[src/rtl/fdct_block_encoder_pkg.sv]
// Shared types and constants for the forward-DCT block encoder.
// FSM encoding, the integer C matrix (scale 4096), scale shifts, strides.
package fdct_block_encoder_pkg;

  typedef enum logic [2:0] {
    ST_IDLE,
    ST_FETCH,
    ST_PASS_T,
    ST_PASS_S,
    ST_WRITE
  } fdct_state_e;

  localparam logic [17:0] PIXEL_STRIDE_DEF = 18'd160;
  localparam logic [17:0] COEFF_STRIDE_DEF = 18'd320;

  localparam int T_SHIFT = 8;
  localparam int S_SHIFT = 16;

  // Row k is DCT basis k sampled at j = 0..7; shared with the decoder.
  localparam logic [0:63][11:0] C_TAB = {
    12'sd1448,  12'sd1448,  12'sd1448,  12'sd1448,
    12'sd1448,  12'sd1448,  12'sd1448,  12'sd1448,
    12'sd2008,  12'sd1702,  12'sd1137,  12'sd399,
    -12'sd399,  -12'sd1137, -12'sd1702, -12'sd2008,
    12'sd1892,  12'sd783,   -12'sd783,  -12'sd1892,
    -12'sd1892, -12'sd783,  12'sd783,   12'sd1892,
    12'sd1702,  -12'sd399,  -12'sd2008, -12'sd1137,
    12'sd1137,  12'sd2008,  12'sd399,   -12'sd1702,
    12'sd1448,  -12'sd1448, -12'sd1448, 12'sd1448,
    12'sd1448,  -12'sd1448, -12'sd1448, 12'sd1448,
    12'sd1137,  -12'sd2008, 12'sd399,   12'sd1702,
    -12'sd1702, -12'sd399,  12'sd2008,  -12'sd1137,
    12'sd783,   -12'sd1892, 12'sd1892,  -12'sd783,
    -12'sd783,  12'sd1892,  -12'sd1892, 12'sd783,
    12'sd399,   -12'sd1137, 12'sd1702,  -12'sd2008,
    12'sd2008,  -12'sd1702, 12'sd1137,  -12'sd399
  };

  function automatic logic signed [11:0] c_lookup(
    input logic [2:0] k,
    input logic [2:0] j
  );
    return $signed(C_TAB[{k, j}]);
  endfunction

endpackage

[src/rtl/fdct_block_encoder_if.sv]
// Sequencer handshake and SRAM port of the forward-DCT block encoder.
// master: sequencer/SRAM side; slave: the encoder.
interface fdct_block_encoder_if;

  logic        Start;
  logic [17:0] Pixel_address;
  logic [17:0] Coeff_address;
  logic        Busy;
  logic        Done;
  logic [17:0] SRAM_address;
  logic [15:0] SRAM_read_data;
  logic [15:0] SRAM_write_data;
  logic        SRAM_we_n;

  modport master (
    output Start,
    output Pixel_address,
    output Coeff_address,
    output SRAM_read_data,
    input  Busy,
    input  Done,
    input  SRAM_address,
    input  SRAM_write_data,
    input  SRAM_we_n
  );

  modport slave (
    input  Start,
    input  Pixel_address,
    input  Coeff_address,
    input  SRAM_read_data,
    output Busy,
    output Done,
    output SRAM_address,
    output SRAM_write_data,
    output SRAM_we_n
  );

endinterface

[src/rtl/fdct_block_encoder_c_rom.sv]
// Two-port C-matrix lookup: (row, col) -> signed coefficient.
// Both multipliers read through this one table.
module fdct_c_rom
  import fdct_block_encoder_pkg::*;
(
  input  logic [2:0]         row0,
  input  logic [2:0]         col0,
  input  logic [2:0]         row1,
  input  logic [2:0]         col1,
  output logic signed [11:0] c0,
  output logic signed [11:0] c1
);

  assign c0 = c_lookup(row0, col0);
  assign c1 = c_lookup(row1, col1);

endmodule

[src/rtl/fdct_block_encoder.sv]
// 8x8 forward DCT S = C*P*C^T: fetch, row pass, column pass, write.
// Build option FDCT_LEVEL_SHIFT_EN: pixels become signed (P - 128).
module fdct_block_encoder
  import fdct_block_encoder_pkg::*;
#(
  parameter logic [17:0] PIXEL_STRIDE = PIXEL_STRIDE_DEF,
  parameter logic [17:0] COEFF_STRIDE = COEFF_STRIDE_DEF
) (
  input logic                 Clock,
  input logic                 Resetn,
  fdct_block_encoder_if.slave bus
);

  fdct_state_e state_q;
  fdct_state_e state_d;

  logic [7:0]  cnt_q;
  logic [17:0] pix_base_q;
  logic [17:0] coeff_base_q;

  logic [17:0] addr_q;
  logic [17:0] addr_d;
  logic [15:0] wdata_q;
  logic [15:0] wdata_d;
  logic        we_n_q;
  logic        we_n_d;
  logic        busy_q;
  logic        busy_d;
  logic        done_q;
  logic        done_d;

  logic [7:0]  pix_arr [64];
  logic [15:0] t_arr [64];
  logic [15:0] s_arr [64];

  logic [5:0]  ent;
  logic [1:0]  ph;
  logic [4:0]  fidx;
  logic [2:0]  c_row;

  logic signed [11:0] c0;
  logic signed [11:0] c1;
  logic signed [15:0] op0;
  logic signed [15:0] op1;
  logic signed [31:0] prod0;
  logic signed [31:0] prod1;
  logic signed [31:0] acc_q;
  logic signed [31:0] acc_sum;

  function automatic logic signed [15:0] pix_ext(input logic [7:0] p);
`ifdef FDCT_LEVEL_SHIFT_EN
    return {{8{~p[7]}}, ~p[7], p[6:0]};
`else
    return {8'b0, p};
`endif
  endfunction

  assign ent  = cnt_q[7:2];
  assign ph   = cnt_q[1:0];
  assign fidx = 5'(cnt_q - 8'd2);

  // Row pass walks k in the low entry bits; column pass walks k in the high.
  assign c_row = (state_q == ST_PASS_T) ? ent[2:0] : ent[5:3];

  fdct_c_rom u_rom (
    .row0 (c_row),
    .col0 ({ph, 1'b0}),
    .row1 (c_row),
    .col1 ({ph, 1'b1}),
    .c0   (c0),
    .c1   (c1)
  );

  // Operand select: pixels feed the row pass, T entries the column pass.
  always_comb begin
    if (state_q == ST_PASS_T) begin
      op0 = pix_ext(pix_arr[{ent[5:3], ph, 1'b0}]);
      op1 = pix_ext(pix_arr[{ent[5:3], ph, 1'b1}]);
    end else begin
      op0 = $signed(t_arr[{ph, 1'b0, ent[2:0]}]);
      op1 = $signed(t_arr[{ph, 1'b1, ent[2:0]}]);
    end
  end

  assign prod0   = 32'(op0) * 32'(c0);
  assign prod1   = 32'(op1) * 32'(c1);
  assign acc_sum = ((ph == 2'd0) ? 32'sd0 : acc_q) + prod0 + prod1;

  // State register.
  always_ff @(posedge Clock) begin
    if (!Resetn) state_q <= ST_IDLE;
    else         state_q <= state_d;
  end

  // Next-state: fixed-length phases, Start only honoured in IDLE.
  always_comb begin
    state_d = state_q;
    unique case (state_q)
      ST_IDLE:   if (bus.Start)        state_d = ST_FETCH;
      ST_FETCH:  if (cnt_q == 8'd33)   state_d = ST_PASS_T;
      ST_PASS_T: if (cnt_q == 8'd255)  state_d = ST_PASS_S;
      ST_PASS_S: if (cnt_q == 8'd255)  state_d = ST_WRITE;
      ST_WRITE:  if (cnt_q == 8'd64)   state_d = ST_IDLE;
      default:                         state_d = ST_IDLE;
    endcase
  end

  // Next values of the registered SRAM/handshake outputs.
  always_comb begin
    addr_d  = addr_q;
    wdata_d = wdata_q;
    we_n_d  = 1'b1;
    busy_d  = (state_d != ST_IDLE);
    done_d  = 1'b0;
    unique case (state_q)
      ST_FETCH: begin
        if (cnt_q < 8'd32)
          addr_d = pix_base_q
                 + 18'(cnt_q[4:2]) * PIXEL_STRIDE
                 + 18'(cnt_q[1:0]);
      end
      ST_WRITE: begin
        if (cnt_q[6]) begin
          done_d = 1'b1;
        end else begin
          addr_d  = coeff_base_q
                  + 18'(cnt_q[5:3]) * COEFF_STRIDE
                  + 18'(cnt_q[2:0]);
          wdata_d = s_arr[cnt_q[5:0]];
          we_n_d  = 1'b0;
        end
      end
      default: ;
    endcase
  end

  // Output registers, phase counter and latched block addresses.
  always_ff @(posedge Clock) begin
    if (!Resetn) begin
      addr_q       <= '0;
      wdata_q      <= '0;
      we_n_q       <= 1'b1;
      busy_q       <= 1'b0;
      done_q       <= 1'b0;
      cnt_q        <= '0;
      pix_base_q   <= '0;
      coeff_base_q <= '0;
    end else begin
      addr_q  <= addr_d;
      wdata_q <= wdata_d;
      we_n_q  <= we_n_d;
      busy_q  <= busy_d;
      done_q  <= done_d;
      if (state_d != state_q || state_q == ST_IDLE) cnt_q <= '0;
      else                                          cnt_q <= cnt_q + 8'd1;
      if (state_q == ST_IDLE && bus.Start) begin
        pix_base_q   <= bus.Pixel_address;
        coeff_base_q <= bus.Coeff_address;
      end
    end
  end

  // Datapath storage: pixel capture, MAC accumulator, T and S arrays.
  always_ff @(posedge Clock) begin
    if (state_q == ST_PASS_T || state_q == ST_PASS_S)
      acc_q <= acc_sum;
    if (state_q == ST_FETCH && cnt_q >= 8'd2) begin
      pix_arr[{fidx, 1'b0}] <= bus.SRAM_read_data[15:8];
      pix_arr[{fidx, 1'b1}] <= bus.SRAM_read_data[7:0];
    end
    if (state_q == ST_PASS_T && ph == 2'd3)
      t_arr[ent] <= acc_sum[T_SHIFT+15:T_SHIFT];
    if (state_q == ST_PASS_S && ph == 2'd3)
      s_arr[ent] <= acc_sum[S_SHIFT+15:S_SHIFT];
  end

  assign bus.SRAM_address    = addr_q;
  assign bus.SRAM_write_data = wdata_q;
  assign bus.SRAM_we_n       = we_n_q;
  assign bus.Busy            = busy_q;
  assign bus.Done            = done_q;

endmodule

[src/flat_wrapper.sv]
// flat-port wrapper written by rule: the top's interface ports become plain ports
module fdct_block_encoder_flat import fdct_block_encoder_pkg::*;
#(
  parameter logic [17:0] PIXEL_STRIDE = PIXEL_STRIDE_DEF,
  parameter logic [17:0] COEFF_STRIDE = COEFF_STRIDE_DEF
)
  (Clock, Resetn, bus_Start, bus_Pixel_address, bus_Coeff_address, bus_SRAM_read_data, bus_Busy, bus_Done, bus_SRAM_address, bus_SRAM_write_data, bus_SRAM_we_n);
  fdct_block_encoder_if bus_i ();
  input logic Clock;
  input logic Resetn;
  input wire logic [$bits(bus_i.Start)-1:0] bus_Start;
  input wire logic [$bits(bus_i.Pixel_address)-1:0] bus_Pixel_address;
  input wire logic [$bits(bus_i.Coeff_address)-1:0] bus_Coeff_address;
  input wire logic [$bits(bus_i.SRAM_read_data)-1:0] bus_SRAM_read_data;
  output wire logic [$bits(bus_i.Busy)-1:0] bus_Busy;
  output wire logic [$bits(bus_i.Done)-1:0] bus_Done;
  output wire logic [$bits(bus_i.SRAM_address)-1:0] bus_SRAM_address;
  output wire logic [$bits(bus_i.SRAM_write_data)-1:0] bus_SRAM_write_data;
  output wire logic [$bits(bus_i.SRAM_we_n)-1:0] bus_SRAM_we_n;
  assign bus_i.Start = bus_Start;
  assign bus_i.Pixel_address = bus_Pixel_address;
  assign bus_i.Coeff_address = bus_Coeff_address;
  assign bus_i.SRAM_read_data = bus_SRAM_read_data;
  assign bus_Busy = bus_i.Busy;
  assign bus_Done = bus_i.Done;
  assign bus_SRAM_address = bus_i.SRAM_address;
  assign bus_SRAM_write_data = bus_i.SRAM_write_data;
  assign bus_SRAM_we_n = bus_i.SRAM_we_n;
  fdct_block_encoder #(.PIXEL_STRIDE(PIXEL_STRIDE), .COEFF_STRIDE(COEFF_STRIDE)) u_core (.Clock(Clock), .Resetn(Resetn), .bus(bus_i));
endmodule
[config.mk]
export PLATFORM = ihp-sg13g2
export DESIGN_NAME = fdct_block_encoder_flat
export DESIGN_NICKNAME = d
export VERILOG_FILES = /design/src/rtl/fdct_block_encoder_pkg.sv /design/src/rtl/fdct_block_encoder_if.sv /design/src/rtl/fdct_block_encoder_c_rom.sv /design/src/rtl/fdct_block_encoder.sv /design/src/flat_wrapper.sv
export SDC_FILE = /design/constraint.sdc
export NUM_CORES = 2
export LEC_CHECK = 0
export ABC_CLOCK_PERIOD_IN_PS = 7410
export CAP_MARGIN = 30
export CORE_ASPECT_RATIO = 0.6
export CORE_MARGIN = 22
export CORE_UTILIZATION = 51
export DETAILED_ROUTE_END_ITERATION = 6
export DONT_BUFFER_PORTS = 1
export PLACE_DENSITY = 0.68
export SLEW_MARGIN = 20
export SYNTH_ARGS = -nofsm -noshare
export SYNTH_HDL_FRONTEND = slang
export SYNTH_SLANG_ARGS = --single-unit
[constraint.sdc]
create_clock -name Clock -period 7.41 [get_ports Clock]
set_input_delay 0.3705 -clock Clock [delete_from_list [all_inputs] [get_ports Clock]]
set_output_delay 0.3705 -clock Clock [all_outputs]
set_load 0.01 [all_outputs]
==> results.yml <==
power:
  seq_power_share_pct: 56.8
  ir_drop_uv: 4580
  p_per_area_nw_per_um2: 102
  p_sw_mw: 5.53
  swShare_pct: 15.9
  clkPwrFrac_pct: 39.5
  p_int_mw: 29.1
  power_leakage_nw: 14800
  p_comb_share_pct: 3.7
floorplan:
  die_h_um: 614
  initial_core_util_pct: 51.3
  core_area_um2: 539000
  ioPinCount: 92
  rows: 150
  die_w_um: 995
  dieArea_um2: 611000
  nWellTaps: 0
global_route:
  grt_busiest_layer: "Metal3"
  grtUsagemetal2_pct: 27.4
  antenna_found_initial: 7
  grt_usage_pct: 15.4
  grt_pass1_vias: 132883
  use_metal3_pct: 31.7
  grt_max_degree: 38
  gr-total-overflow: 0
  grt_pass1_wl_um: 1080000
  metal4_usage_pct: 0.443
finish:
  multi_input_area_um2: 126000
  stdcell_count: 21069
  drive_gt1_share_pct: 8.05
  fin_area_um2: 339000
  register_area_um2: 131000
  nFillCells: 26477
  syn_to_final_growth_pct: 22.5
  nets: 21073
worst_setup_path:
  startpoint_type: "flip-flop"
  rr_endpoint: "u_core.t_arr[6][3]"
  r2r_cells: 73
  endpoint_kind: "flip-flop"
  cp_num_cells: 73
  cpMostUsedCell: "buf_1"
  path_max_fanout: 8
  path_class: "reg -> reg"
  timing.critical_path.from: "u_core.cnt_q[2]"
  cp_data_required_time_ps: 7730
  critical_path.slowest_cell: "a221oi_1"
  slowest_delay_ps: 500
  ff2ff_setup_slack_ps: -550
  worstPathBufferInverterCount: 56
  cp.arrival_ps: 8270
  reg2reg_from: "u_core.cnt_q[2]"
  cp-endpoint: "u_core.t_arr[6][3]"
  critical_path.top_delay_family: "buffers and inverters"
drt:
  via_per_inst: 6.18
  drtIter0Drc: 7941
  wirelength_um: 769000
  dr.pass1.iters: 5
  wl_per_cell_um: 36.5
  route.detailed.drc: 0
  vias: 130130
  ant_nets: 0
clocking:
  cts.sinks: 2676
  cts_tree: "built"
  clockRootBuffer: "buf_16"
  clk_latency_ps: 490
  clk_path_buf_depth: 4
  numCtsBuffers: 408
  cts-htree-levels: 6
  path_clk_slew_ps: 30
sta:
  drv_fanout: 0
  min_period_ps: 7960
  period_share_pct: 107
  setup_slack_ps: -545
  max_slew_margin_pct: 47.4
  setup_viol: 524
  fin_worst_skew_ps: 35.2
  hold_violations: 0
  slew_viol_final: 0
  fmax_ghz: 0.126
  rsz0062_at_grt: "true"
  worst_pin_slew_ps: 1320
place:
  dpl.hpwl_um: 612000
  post_dp_cell_area_um2: 313000
  io_buffers: 0
  gp_congestion: 0.585
  placed_cells: 20235
yosys:
  synth_compound_area_share_pct: 12.8
  synth_cell_types: 44
  ys_ff_latch: 2676
  yosys-top-cells-area: "dfrbpq_1 47%, mux2_1 8.9%, o21ai_1 7.6%"
  synth-xor-area-share_pct: 4.36
  synth_comb_area_leader: "multiplexers"
  synth_mux_area_share_pct: 14.5
  synth_seq_area_share_pct: 47.4
  syn_area_per_cell_um2: 17.6
  synth_top_area_cell: "dfrbpq_1"
  synth.top_cell.area_share_pct: 47.4
  synth-simple-area-share_pct: 13.7
  netlist_area_um2: 277000
  yosysWarnings: 1
  synth_flop_cell: "dfrbpq_1"
  postSynthCellCount: 15738
run_status:
  status: "finished, violations left"
  violations: "setup timing"
run:
  drv_cap: 0
min_path:
  hp-class: "reg -> reg"
## cells in the mapped netlist (172+ instances only)
cell      number
mux2_1      1358
buf_2        259
nand2b_1     176
o21ai_1     2303
xnor2_1      604
nand3_1      364
xor2_1       227
buf_1       1365
and2_1       192
nand2_1     2596
a21oi_1      597
inv_1        172
a22oi_1      335
mux4_1       404
nor2_1       637
a221oi_1     220
dfrbpq_1    2676
## per-stage QoR
stage | power [mW] | hold slack (ps) | utilization (%) | setup slack (ps) | setup TNS [ps]
6_report | 34.7 | 279 | 62.9 | -545 | -169780
5_1_grt | 35.1 | 170 | 62.9 | -997 | -470970
4_1_cts | 34.4 | 167 | 62.7 | -137 | -9480
3_5_place_dp | 20.9 | 273 | 58.1 | -676 | -184070
3_3_place_gp | 20.9 | 269 | 58.1 | -655 | -164610
2_1_floorplan | 20.6 | 260 | - | 968 | 0
## area by class of cell
type / count / share of cell area [%]
clock inverter: 2 / 0.00428
tie: 2676 / 5.73
multi-input combinational: 10915 / 37.1
antenna: 2 / 0.00321
clock buffer: 457 / 6.12
inverter: 178 / 0.294
sequential: 2676 / 38.7
timing repair buffer: 4163 / 12.0
## how the worst min path moves through the flow
stage	startpoint	depth (start not counted)	endpoint	slack [ps]
2_1_floorplan	u_core.acc_q[0]	2	u_core.acc_q[0]	260
3_3_place_gp	u_core.acc_q[0]	2	u_core.acc_q[0]	270
3_5_place_dp	u_core.t_arr[38][13]	2	u_core.t_arr[38][13]	270
4_1_cts	bus_Start	3	u_core.pix_base_q[8]	170
5_1_grt	bus_Start	3	u_core.pix_base_q[9]	170
6_report	u_core.t_arr[35][1]	2	u_core.t_arr[35][1]	280
## worst min-delay path: cells and delay by family, from the launching register on
family | cells | cell delay [ps]
AO/OA/AOI/OAI | 1 | 40
flip-flops | 1 | 170
AND/OR/NAND/NOR | 1 | 40
## power by group through the flow
stage	clock (mW)	sequential (mW)	combinational (mW)
global route	14.1	19.7	1.36
detailed placement	0	19.8	1.08
CTS	13.5	19.7	1.19
floorplan	0	19.8	0.777
finish	13.7	19.7	1.29
global placement	0	19.8	1.07
## what timing repair did
action                                  CTS  global route
endpoints found under the setup margin  504           977
hold endpoints to repair                500             0
setup buffers                           168            44
gates cloned                              0             0
pin swaps                               140            63
resized for setup                       184            41
hold buffers                             94             0
## cells by family (layout without fill, tap and decap cells)
kind of cell,after synthesis,in the layout
flip-flops,2676,2676
other,1,2678
buffers and inverters,2146,4800
AO/OA/AOI/OAI,3625,3625
multiplexers,1762,1762
XOR/XNOR,831,831
AND/OR/NAND/NOR,4697,4697
## sequential cells by signal (all words and copies together), names as in the netlist
signal,count
u_core.acc_q,32
u_core.bus.Busy,1
u_core.bus.Done,1
u_core.bus.SRAM_address,18
u_core.bus.SRAM_we_n,1
u_core.bus.SRAM_write_data,16
u_core.cnt_q,8
u_core.coeff_base_q,18
u_core.pix_arr,512
u_core.pix_base_q,18
u_core.s_arr,1024
u_core.state_q,3
u_core.t_arr,1024
## cell usage in the layout (no fill, tap or decap), drive strengths merged
master and n:
or3 40, tiehi 2676, and3 55, inv 180, or2 107, nor3 158, mux2 1358, a21oi 612
nand2 2610, nand2b 178, o21ai 2303, nand3b 40, nor2 648, xnor2 604, or4 11, a21o 155
xor2 227, a22oi 335, a221oi 220, nand4 104, and4 16, nor2b 106, and2 193, antennanp 2
dfrbpq 2676, buf 4526, nor4 67, nand3 364, dlygate4sd3 94, mux4 404
## metal layers
metal | routed length [um] | vias up
Metal5 | 19800 | -
Metal3 | 424000 | 4312
Metal2 | 298000 | 60583
Metal4 | 27700 | 537
Metal1 | - | 64698
No activity file was read; power rests on OpenSTA's default activity.
